$ cat src/rtl/dmem_arbiter_if.sv
// ---------------------------------------------------------------------------
// dmem_arbiter_if
// Bundles the request/response buses that pass through the data-memory
// arbiter:
//   port 0 (CPU)    : p0_addr, p0_write_data, p0_memwrite, p0_memread,
//                     p0_sign_mask -> p0_read_data, p0_stall, p0_done
//   port 1 (debug)  : p1_addr, p1_write_data, p1_memwrite, p1_memread,
//                     p1_sign_mask -> p1_read_data, p1_done, p1_err
//   memory side     : mem_addr, mem_write_data, mem_memwrite, mem_memread,
//                     mem_sign_mask <- mem_read_data, mem_clk_stall
//   status          : timeout_err (sticky)
// Modport slave is the arbiter's view; modport master is the view of the
// surrounding environment (requesters plus memory).
// ---------------------------------------------------------------------------
interface dmem_arbiter_if;
    logic [31:0] p0_addr;
    logic [31:0] p0_write_data;
    logic        p0_memwrite;
    logic        p0_memread;
    logic [3:0]  p0_sign_mask;
    logic [31:0] p0_read_data;
    logic        p0_stall;
    logic        p0_done;

    logic [31:0] p1_addr;
    logic [31:0] p1_write_data;
    logic        p1_memwrite;
    logic        p1_memread;
    logic [3:0]  p1_sign_mask;
    logic [31:0] p1_read_data;
    logic        p1_done;
    logic        p1_err;

    logic [31:0] mem_addr;
    logic [31:0] mem_write_data;
    logic        mem_memwrite;
    logic        mem_memread;
    logic [3:0]  mem_sign_mask;
    logic [31:0] mem_read_data;
    logic        mem_clk_stall;

    logic        timeout_err;

    modport slave (
        input  p0_addr, p0_write_data, p0_memwrite, p0_memread, p0_sign_mask,
        output p0_read_data, p0_stall, p0_done,
        input  p1_addr, p1_write_data, p1_memwrite, p1_memread, p1_sign_mask,
        output p1_read_data, p1_done, p1_err,
        output mem_addr, mem_write_data, mem_memwrite, mem_memread, mem_sign_mask,
        input  mem_read_data, mem_clk_stall,
        output timeout_err
    );

    modport master (
        output p0_addr, p0_write_data, p0_memwrite, p0_memread, p0_sign_mask,
        input  p0_read_data, p0_stall, p0_done,
        output p1_addr, p1_write_data, p1_memwrite, p1_memread, p1_sign_mask,
        input  p1_read_data, p1_done, p1_err,
        input  mem_addr, mem_write_data, mem_memwrite, mem_memread, mem_sign_mask,
        output mem_read_data, mem_clk_stall,
        input  timeout_err
    );
endinterface

$ cat src/rtl/dmem_arbiter.sv
// ---------------------------------------------------------------------------
// dmem_arbiter
// Shares one data memory between the CPU load/store port (port 0) and a
// debug/DMA master (port 1). Round-robin between simultaneous requesters,
// a one-cycle idle gap between transactions (the memory only starts work
// when its inputs change), and a watchdog that aborts an access if the
// memory never raises mem_clk_stall.
// Ports:
//   clk   - system clock
//   reset - synchronous, active-high
//   bus   - dmem_arbiter_if.slave (both requester ports, memory side,
//           sticky timeout_err)
// Parameters:
//   TIMEOUT - ISSUE cycles allowed before the access is aborted
//   CNT_W   - timeout counter width, 2**CNT_W must exceed TIMEOUT
// ---------------------------------------------------------------------------
module dmem_arbiter #(
    parameter int TIMEOUT = 16,
    parameter int CNT_W   = 5
) (
    input logic           clk,
    input logic           reset,
    dmem_arbiter_if.slave bus
);

    typedef enum logic [2:0] {
        IDLE  = 3'd0,
        ISSUE = 3'd1,
        BUSY  = 3'd2,
        DONE  = 3'd3,
        GAP   = 3'd4
    } state_t;

    localparam logic [CNT_W-1:0] TIMEOUT_C = CNT_W'(TIMEOUT);
    localparam logic [CNT_W-1:0] CNT_ONE   = CNT_W'(1);

    state_t            state_q, state_d;
    logic              last_grant_q, last_grant_d;
    logic              grant_q, grant_d;       // port currently being served
    logic [CNT_W-1:0]  cnt_q, cnt_d;

    logic [31:0]       mem_addr_q, mem_addr_d;
    logic [31:0]       mem_write_data_q, mem_write_data_d;
    logic              mem_memwrite_q, mem_memwrite_d;
    logic              mem_memread_q, mem_memread_d;
    logic [3:0]        mem_sign_mask_q, mem_sign_mask_d;

    logic [31:0]       p0_read_data_q, p0_read_data_d;
    logic [31:0]       p1_read_data_q, p1_read_data_d;
    logic              p0_done_q, p0_done_d;
    logic              p1_done_q, p1_done_d;
    logic              p1_err_q, p1_err_d;
    logic              timeout_err_q, timeout_err_d;

    logic              req0_s, req1_s, winner_s;

    assign req0_s = bus.p0_memread | bus.p0_memwrite;
    assign req1_s = bus.p1_memread | bus.p1_memwrite;
    // Sole requester wins; on a tie the port that did not win last time goes.
    assign winner_s = (req0_s & req1_s) ? ~last_grant_q : req1_s;

    // Next-state, grant capture and completion logic.
    always_comb begin
        state_d          = state_q;
        last_grant_d     = last_grant_q;
        grant_d          = grant_q;
        cnt_d            = cnt_q;
        mem_addr_d       = mem_addr_q;
        mem_write_data_d = mem_write_data_q;
        mem_memwrite_d   = mem_memwrite_q;
        mem_memread_d    = mem_memread_q;
        mem_sign_mask_d  = mem_sign_mask_q;
        p0_read_data_d   = p0_read_data_q;
        p1_read_data_d   = p1_read_data_q;
        p0_done_d        = 1'b0;
        p1_done_d        = 1'b0;
        p1_err_d         = p1_err_q;
        timeout_err_d    = timeout_err_q;

        case (state_q)
            IDLE: begin
                mem_memread_d  = 1'b0;
                mem_memwrite_d = 1'b0;
                if (req0_s | req1_s) begin
                    grant_d      = winner_s;
                    last_grant_d = winner_s;
                    cnt_d        = '0;
                    state_d      = ISSUE;
                    // Read+write together is served as a write.
                    if (winner_s) begin
                        mem_addr_d       = bus.p1_addr;
                        mem_write_data_d = bus.p1_write_data;
                        mem_sign_mask_d  = bus.p1_sign_mask;
                        mem_memwrite_d   = bus.p1_memwrite;
                        mem_memread_d    = bus.p1_memread & ~bus.p1_memwrite;
                    end else begin
                        mem_addr_d       = bus.p0_addr;
                        mem_write_data_d = bus.p0_write_data;
                        mem_sign_mask_d  = bus.p0_sign_mask;
                        mem_memwrite_d   = bus.p0_memwrite;
                        mem_memread_d    = bus.p0_memread & ~bus.p0_memwrite;
                    end
                end else begin
                    state_d = IDLE;
                end
            end

            ISSUE: begin
                cnt_d = cnt_q + CNT_ONE;
                if (bus.mem_clk_stall) begin
                    state_d = BUSY;
                end else if (cnt_d == TIMEOUT_C) begin
                    // Memory never acknowledged: abort with zero data.
                    state_d        = DONE;
                    mem_memread_d  = 1'b0;
                    mem_memwrite_d = 1'b0;
                    timeout_err_d  = 1'b1;
                    if (grant_q) begin
                        p1_done_d      = 1'b1;
                        p1_read_data_d = 32'h0000_0000;
                        p1_err_d       = 1'b1;
                    end else begin
                        p0_done_d      = 1'b1;
                        p0_read_data_d = 32'h0000_0000;
                    end
                end else begin
                    state_d = ISSUE;
                end
            end

            BUSY: begin
                if (!bus.mem_clk_stall) begin
                    state_d        = DONE;
                    mem_memread_d  = 1'b0;
                    mem_memwrite_d = 1'b0;
                    if (grant_q) begin
                        p1_done_d      = 1'b1;
                        p1_read_data_d = mem_memwrite_q ? 32'h0000_0000 : bus.mem_read_data;
                        p1_err_d       = 1'b0;
                    end else begin
                        p0_done_d      = 1'b1;
                        p0_read_data_d = mem_memwrite_q ? 32'h0000_0000 : bus.mem_read_data;
                    end
                end else begin
                    state_d = BUSY;
                end
            end

            // Done outputs are already registered; this cycle only ends the access.
            DONE: begin
                state_d = GAP;
            end

            // Idle cycle so the memory sees an input change before the next access.
            GAP: begin
                state_d = IDLE;
            end

            default: begin
                state_d        = IDLE;
                mem_memread_d  = 1'b0;
                mem_memwrite_d = 1'b0;
            end
        endcase
    end

    // State and output registers with synchronous reset.
    always_ff @(posedge clk) begin
        if (reset) begin
            state_q          <= IDLE;
            last_grant_q     <= 1'b1;
            grant_q          <= 1'b0;
            cnt_q            <= '0;
            mem_addr_q       <= 32'h0000_0000;
            mem_write_data_q <= 32'h0000_0000;
            mem_memwrite_q   <= 1'b0;
            mem_memread_q    <= 1'b0;
            mem_sign_mask_q  <= 4'h0;
            p0_read_data_q   <= 32'h0000_0000;
            p1_read_data_q   <= 32'h0000_0000;
            p0_done_q        <= 1'b0;
            p1_done_q        <= 1'b0;
            p1_err_q         <= 1'b0;
            timeout_err_q    <= 1'b0;
        end else begin
            state_q          <= state_d;
            last_grant_q     <= last_grant_d;
            grant_q          <= grant_d;
            cnt_q            <= cnt_d;
            mem_addr_q       <= mem_addr_d;
            mem_write_data_q <= mem_write_data_d;
            mem_memwrite_q   <= mem_memwrite_d;
            mem_memread_q    <= mem_memread_d;
            mem_sign_mask_q  <= mem_sign_mask_d;
            p0_read_data_q   <= p0_read_data_d;
            p1_read_data_q   <= p1_read_data_d;
            p0_done_q        <= p0_done_d;
            p1_done_q        <= p1_done_d;
            p1_err_q         <= p1_err_d;
            timeout_err_q    <= timeout_err_d;
        end
    end

    assign bus.mem_addr       = mem_addr_q;
    assign bus.mem_write_data = mem_write_data_q;
    assign bus.mem_memwrite   = mem_memwrite_q;
    assign bus.mem_memread    = mem_memread_q;
    assign bus.mem_sign_mask  = mem_sign_mask_q;
    assign bus.p0_read_data   = p0_read_data_q;
    assign bus.p1_read_data   = p1_read_data_q;
    assign bus.p0_done        = p0_done_q;
    assign bus.p1_done        = p1_done_q;
    assign bus.p1_err         = p1_err_q;
    assign bus.timeout_err    = timeout_err_q;
    // The CPU is released combinationally in its own done cycle.
    assign bus.p0_stall       = req0_s & ~p0_done_q;

endmodule

$ cat src/flat_wrapper.sv
// flat-port wrapper written by rule: the top's interface ports become plain ports
module dmem_arbiter_flat 
#(
    parameter int TIMEOUT = 16,
    parameter int CNT_W   = 5
)
  (clk, reset, bus_p0_addr, bus_p0_write_data, bus_p0_memwrite, bus_p0_memread, bus_p0_sign_mask, bus_p0_read_data, bus_p0_stall, bus_p0_done, bus_p1_addr, bus_p1_write_data, bus_p1_memwrite, bus_p1_memread, bus_p1_sign_mask, bus_p1_read_data, bus_p1_done, bus_p1_err, bus_mem_addr, bus_mem_write_data, bus_mem_memwrite, bus_mem_memread, bus_mem_sign_mask, bus_mem_read_data, bus_mem_clk_stall, bus_timeout_err);
  dmem_arbiter_if bus_i ();
  input logic clk;
  input logic reset;
  input wire logic [$bits(bus_i.p0_addr)-1:0] bus_p0_addr;
  input wire logic [$bits(bus_i.p0_write_data)-1:0] bus_p0_write_data;
  input wire logic [$bits(bus_i.p0_memwrite)-1:0] bus_p0_memwrite;
  input wire logic [$bits(bus_i.p0_memread)-1:0] bus_p0_memread;
  input wire logic [$bits(bus_i.p0_sign_mask)-1:0] bus_p0_sign_mask;
  output wire logic [$bits(bus_i.p0_read_data)-1:0] bus_p0_read_data;
  output wire logic [$bits(bus_i.p0_stall)-1:0] bus_p0_stall;
  output wire logic [$bits(bus_i.p0_done)-1:0] bus_p0_done;
  input wire logic [$bits(bus_i.p1_addr)-1:0] bus_p1_addr;
  input wire logic [$bits(bus_i.p1_write_data)-1:0] bus_p1_write_data;
  input wire logic [$bits(bus_i.p1_memwrite)-1:0] bus_p1_memwrite;
  input wire logic [$bits(bus_i.p1_memread)-1:0] bus_p1_memread;
  input wire logic [$bits(bus_i.p1_sign_mask)-1:0] bus_p1_sign_mask;
  output wire logic [$bits(bus_i.p1_read_data)-1:0] bus_p1_read_data;
  output wire logic [$bits(bus_i.p1_done)-1:0] bus_p1_done;
  output wire logic [$bits(bus_i.p1_err)-1:0] bus_p1_err;
  output wire logic [$bits(bus_i.mem_addr)-1:0] bus_mem_addr;
  output wire logic [$bits(bus_i.mem_write_data)-1:0] bus_mem_write_data;
  output wire logic [$bits(bus_i.mem_memwrite)-1:0] bus_mem_memwrite;
  output wire logic [$bits(bus_i.mem_memread)-1:0] bus_mem_memread;
  output wire logic [$bits(bus_i.mem_sign_mask)-1:0] bus_mem_sign_mask;
  input wire logic [$bits(bus_i.mem_read_data)-1:0] bus_mem_read_data;
  input wire logic [$bits(bus_i.mem_clk_stall)-1:0] bus_mem_clk_stall;
  output wire logic [$bits(bus_i.timeout_err)-1:0] bus_timeout_err;
  assign bus_i.p0_addr = bus_p0_addr;
  assign bus_i.p0_write_data = bus_p0_write_data;
  assign bus_i.p0_memwrite = bus_p0_memwrite;
  assign bus_i.p0_memread = bus_p0_memread;
  assign bus_i.p0_sign_mask = bus_p0_sign_mask;
  assign bus_p0_read_data = bus_i.p0_read_data;
  assign bus_p0_stall = bus_i.p0_stall;
  assign bus_p0_done = bus_i.p0_done;
  assign bus_i.p1_addr = bus_p1_addr;
  assign bus_i.p1_write_data = bus_p1_write_data;
  assign bus_i.p1_memwrite = bus_p1_memwrite;
  assign bus_i.p1_memread = bus_p1_memread;
  assign bus_i.p1_sign_mask = bus_p1_sign_mask;
  assign bus_p1_read_data = bus_i.p1_read_data;
  assign bus_p1_done = bus_i.p1_done;
  assign bus_p1_err = bus_i.p1_err;
  assign bus_mem_addr = bus_i.mem_addr;
  assign bus_mem_write_data = bus_i.mem_write_data;
  assign bus_mem_memwrite = bus_i.mem_memwrite;
  assign bus_mem_memread = bus_i.mem_memread;
  assign bus_mem_sign_mask = bus_i.mem_sign_mask;
  assign bus_i.mem_read_data = bus_mem_read_data;
  assign bus_i.mem_clk_stall = bus_mem_clk_stall;
  assign bus_timeout_err = bus_i.timeout_err;
  dmem_arbiter #(.TIMEOUT(TIMEOUT), .CNT_W(CNT_W)) u_core (.clk(clk), .reset(reset), .bus(bus_i));
endmodule
$ cat config.mk
export PLATFORM = asap7
export DESIGN_NAME = dmem_arbiter_flat
export DESIGN_NICKNAME = d
export VERILOG_FILES = /design/src/rtl/dmem_arbiter_if.sv /design/src/rtl/dmem_arbiter.sv /design/src/flat_wrapper.sv
export SDC_FILE = /design/constraint.sdc
export NUM_CORES = 1
export LEC_CHECK = 0
export BUFFER_PORTS_ARGS = -buffer_cell BUFx2_ASAP7_75t_R
export CORE_UTILIZATION = 51
export CORNER = BC
export DETAILED_ROUTE_END_ITERATION = 8
export GPL_ROUTABILITY_DRIVEN = 1
export MAX_ROUTING_LAYER = M5
export PLACE_DENSITY = 0.83
export SLEW_MARGIN = 5
export SYNTH_ARGS = -nofsm -noshare
export SYNTH_HDL_FRONTEND = slang
export SYNTH_SLANG_ARGS = --single-unit
$ cat constraint.sdc
# times in ps, capacitances in fF
create_clock -name clk -period 230 [get_ports clk]
set_input_delay 34.5 -clock clk [delete_from_list [all_inputs] [get_ports clk]]
set_output_delay 34.5 -clock clk [all_outputs]
set_load 0.5 [all_outputs]
==> flow_summary.toml <==
[logic_synthesis]
synthesis.nets = 1045
part_of_the_yosys_area_used_for_sequential_elements_pct = 41.9
number_of_synthesis_warnings = 1
postSynthAreaPerCell_um2 = 0.118
post_synth_instance_area_um2 = 103
synth_cell_types = 27
post-synth-top-area-fraction_pct = 41.9
library_cell_occupying_the_most_area_in_the_post_synthesis_netlist = "DFFHQNx1_ASAP7_75t_R"
ys_ff_latch = 148
post_synth_main_area_contributors = "DFFHQNx1_ASAP7_75t_R 42%, AND2x2_ASAP7_75t_R 15%, OA211x2_ASAP7_75t_R 8.0%, OR3x1_ASAP7_75t_R 6.5%, INVx1_ASAP7_75t_R 6.5%"
synthesis.instances = 870

[sta]
post-route-period-util_pct = 92.7
timing_worst_slew_pin_value_ps = 169
grt_setup_unrepaired = "false"
setup-violations-final = 0
slew_violations = 0
achievable-frequency_ghz = 4.69
setup_ws_final_ps = 16.7
final_period_minus_worst_setup_slack_ps = 213
fin_skew_ps = 3.66
total_negative_slack_ps = 0
timing_hold_violations_final = 0
slew_headroom_pct = 47.0

[clock_tree]
cts_post_setup_buffers_inserted = 0
root_buffer = "BUFx4_ASAP7_75t_R"
cts_tree = "built"
clk_path_buf_depth = 2
cts-resized-gates = 0
cts_num_sinks = 148
later_pin_clock_latency_in_the_skew_report_ps = 62
clk_pin_slew_worst_paths_ps = 13
cts_max_level = 4
numCtsBuffers = 17

[floorplan]
placement_rows = 52
height_of_the_chip_um = 16.2
core_um2 = 199
die-width_um = 16.2
dieArea_um2 = 263
start_util_pct = 51.8
ios = 314

[global_route]
grt_start_max_net_pins = 136
gr-total-overflow = 0
first_global_vias = 8245
grt_pass1_wl_um = 4070
grt_util_all_layers_pct = 15.7

[power]
p_leak_nw = 95.8
fin_total_pwr_mw = 2.82
pwr_density_cell_nw_per_um2 = 20700
peakVddDrop_mv = 7.72

[place]
place.gp.congestion = 0.650
post-dp-hpwl_um = 1980
place_ws_ps = 19.3
numPortBuffers = 313
dp.cells = 1252

[layout]
insertedDiodeCount = 0
layout.cells.most_common_list = "348 x BUFx2_ASAP7_75t_R, 181 x AND2x2_ASAP7_75t_R, 153 x INVx1_ASAP7_75t_R"
filler_cell_count = 1001
final_nets = 1377
final_common_cell = "BUFx2_ASAP7_75t_R"
drive_above_1_share_pct = 60.2
final-instance-count-excl-fill = 1319
area.growth.synth_to_final_pct = 32.2

[setup_path]
launching_element_type_of_the_critical_path = "register"
worstSetupPathType = "register to register"
end_kind = "register"
worstPathMaxFanout = 26
data_arrival_time_of_the_worst_path_ps = 271
critPathRequiredTime_ps = 288

[drt]
first_pass_drt_iterations = 4
drc = 0
drtAntennaViolNets = 0
routedWlPerCell_um = 2.00
wl_um = 2640
vias_per_cell = 6.66
drt_iter0_markers = 200
route.vias.total = 8785

[run]
drv.max_cap_violation_count = 0

[run_status]
outcome = "finished, final reports clean"

[hold_path]
worstHoldPathType = "primary input to register"
flip-flops by register name (all words and copies together), names as in the netlist, 3 cells and up:
| signal | cells |
|---|---|
| u_core.bus.mem_sign_mask | 4 |
| u_core.bus.p0_read_data | 32 |
| u_core.bus.mem_write_data | 32 |
| u_core.bus.p1_read_data | 32 |
| u_core.state_q | 3 |
| u_core.cnt_q | 5 |
| u_core.bus.mem_addr | 32 |
logic make-up after synthesis:
kind of cell | synth area share [%]
AND/OR/NAND/NOR | 29.1
buffers and inverters | 11.6
AO/OA/AOI/OAI | 17.4
flip-flops | 41.9
stage by stage:
stage / utilization [%] / hold slack, ps / instance area, um2
after floorplan: - / 35.3 / 103
after global placement: 63.9 / 36.2 / 127
after detailed placement: 63.9 / 36.6 / 127
after CTS: 68.2 / 0.0368 / 135
after global routing: 68.5 / 7.21 / 136
final: 68.5 / 9.89 / 136
cell usage after synthesis:
master and count:
INVx2_ASAP7_75t_R 1, NOR2x1_ASAP7_75t_R 5, BUFx2_ASAP7_75t_R 47, INVx1_ASAP7_75t_R 153
AOI21x1_ASAP7_75t_R 4, NAND2x1_ASAP7_75t_R 8, AO21x2_ASAP7_75t_R 62, OAI22x1_ASAP7_75t_R 1
DFFHQNx1_ASAP7_75t_R 148, AO21x1_ASAP7_75t_R 12, BUFx6f_ASAP7_75t_R 6, OR5x1_ASAP7_75t_R 1
AO221x1_ASAP7_75t_R 1, INVx3_ASAP7_75t_R 2, AND3x1_ASAP7_75t_R 66, BUFx3_ASAP7_75t_R 8
OA22x2_ASAP7_75t_R 1, OAI21x1_ASAP7_75t_R 3, AND2x2_ASAP7_75t_R 181, OR4x1_ASAP7_75t_R 3
OA211x2_ASAP7_75t_R 71, OA21x2_ASAP7_75t_R 5, AOI221x1_ASAP7_75t_R 1, OR3x2_ASAP7_75t_R 1
AOI211x1_ASAP7_75t_R 1, OR3x1_ASAP7_75t_R 77, AO32x1_ASAP7_75t_R 1
final timing paths:
path | endpoint | depth (start not counted) | slack (ps) | startpoint
min reg2reg | u_core.cnt_q[4] | 1 | 41 | u_core.cnt_q[4]
max reg2reg | u_core.bus.p0_read_data[13] | 6 | 17 | u_core.cnt_q[2]
min | u_core.bus.mem_memread | 4 | 10 | bus_p0_memread
max | u_core.bus.p0_read_data[13] | 6 | 17 | u_core.cnt_q[2]
metal layers:
| layer | vias up | global-route usage (%) | wire, um |
|---|---|---|---|
| M1 | 3464 | - | - |
| M2 | 4468 | 26.5 | 963 |
| M3 | 646 | 21.4 | 1110 |
| M4 | 207 | 6.13 | 356 |
| M5 | 0 | 5.88 | 213 |
| M6 | 0 | - | 0 |
| M7 | - | - | 0 |
cell type report:
class                      instances  area [um2]  area share (%)
multi-input combinational        505        48.0            35.2
clock buffer                      21        4.59            3.37
inverter                         156        6.90            5.07
clock inverter                    11        2.08            1.53
sequential                       148        43.2            31.7
tap                              104        3.03            2.23
timing repair buffer             374        28.4            20.9
critical path, stage by stage (launching register included):
cell and delay, ps:
DFFHQNx1_ASAP7_75t_R 41, OR3x2_ASAP7_75t_R 33, OR5x1_ASAP7_75t_R 37, AO21x2_ASAP7_75t_R 29, BUFx6f_ASAP7_75t_R 25, AND3x1_ASAP7_75t_R 18, AO21x2_ASAP7_75t_R 18
power breakdown:
part	leakage (nW)	switching (mW)	internal (mW)
clock network	5.45	0.454	0.608
registers	24.1	0.0235	1.08
logic	66.3	0.279	0.371
total	95.8	0.757	2.06
what timing repair did:
action | CTS | global route
setup endpoints to repair | 0 | 0
endpoints found under the hold margin | 48 | 16
hold buffers | 26 | 9
(Power assumes the default switching activity.)
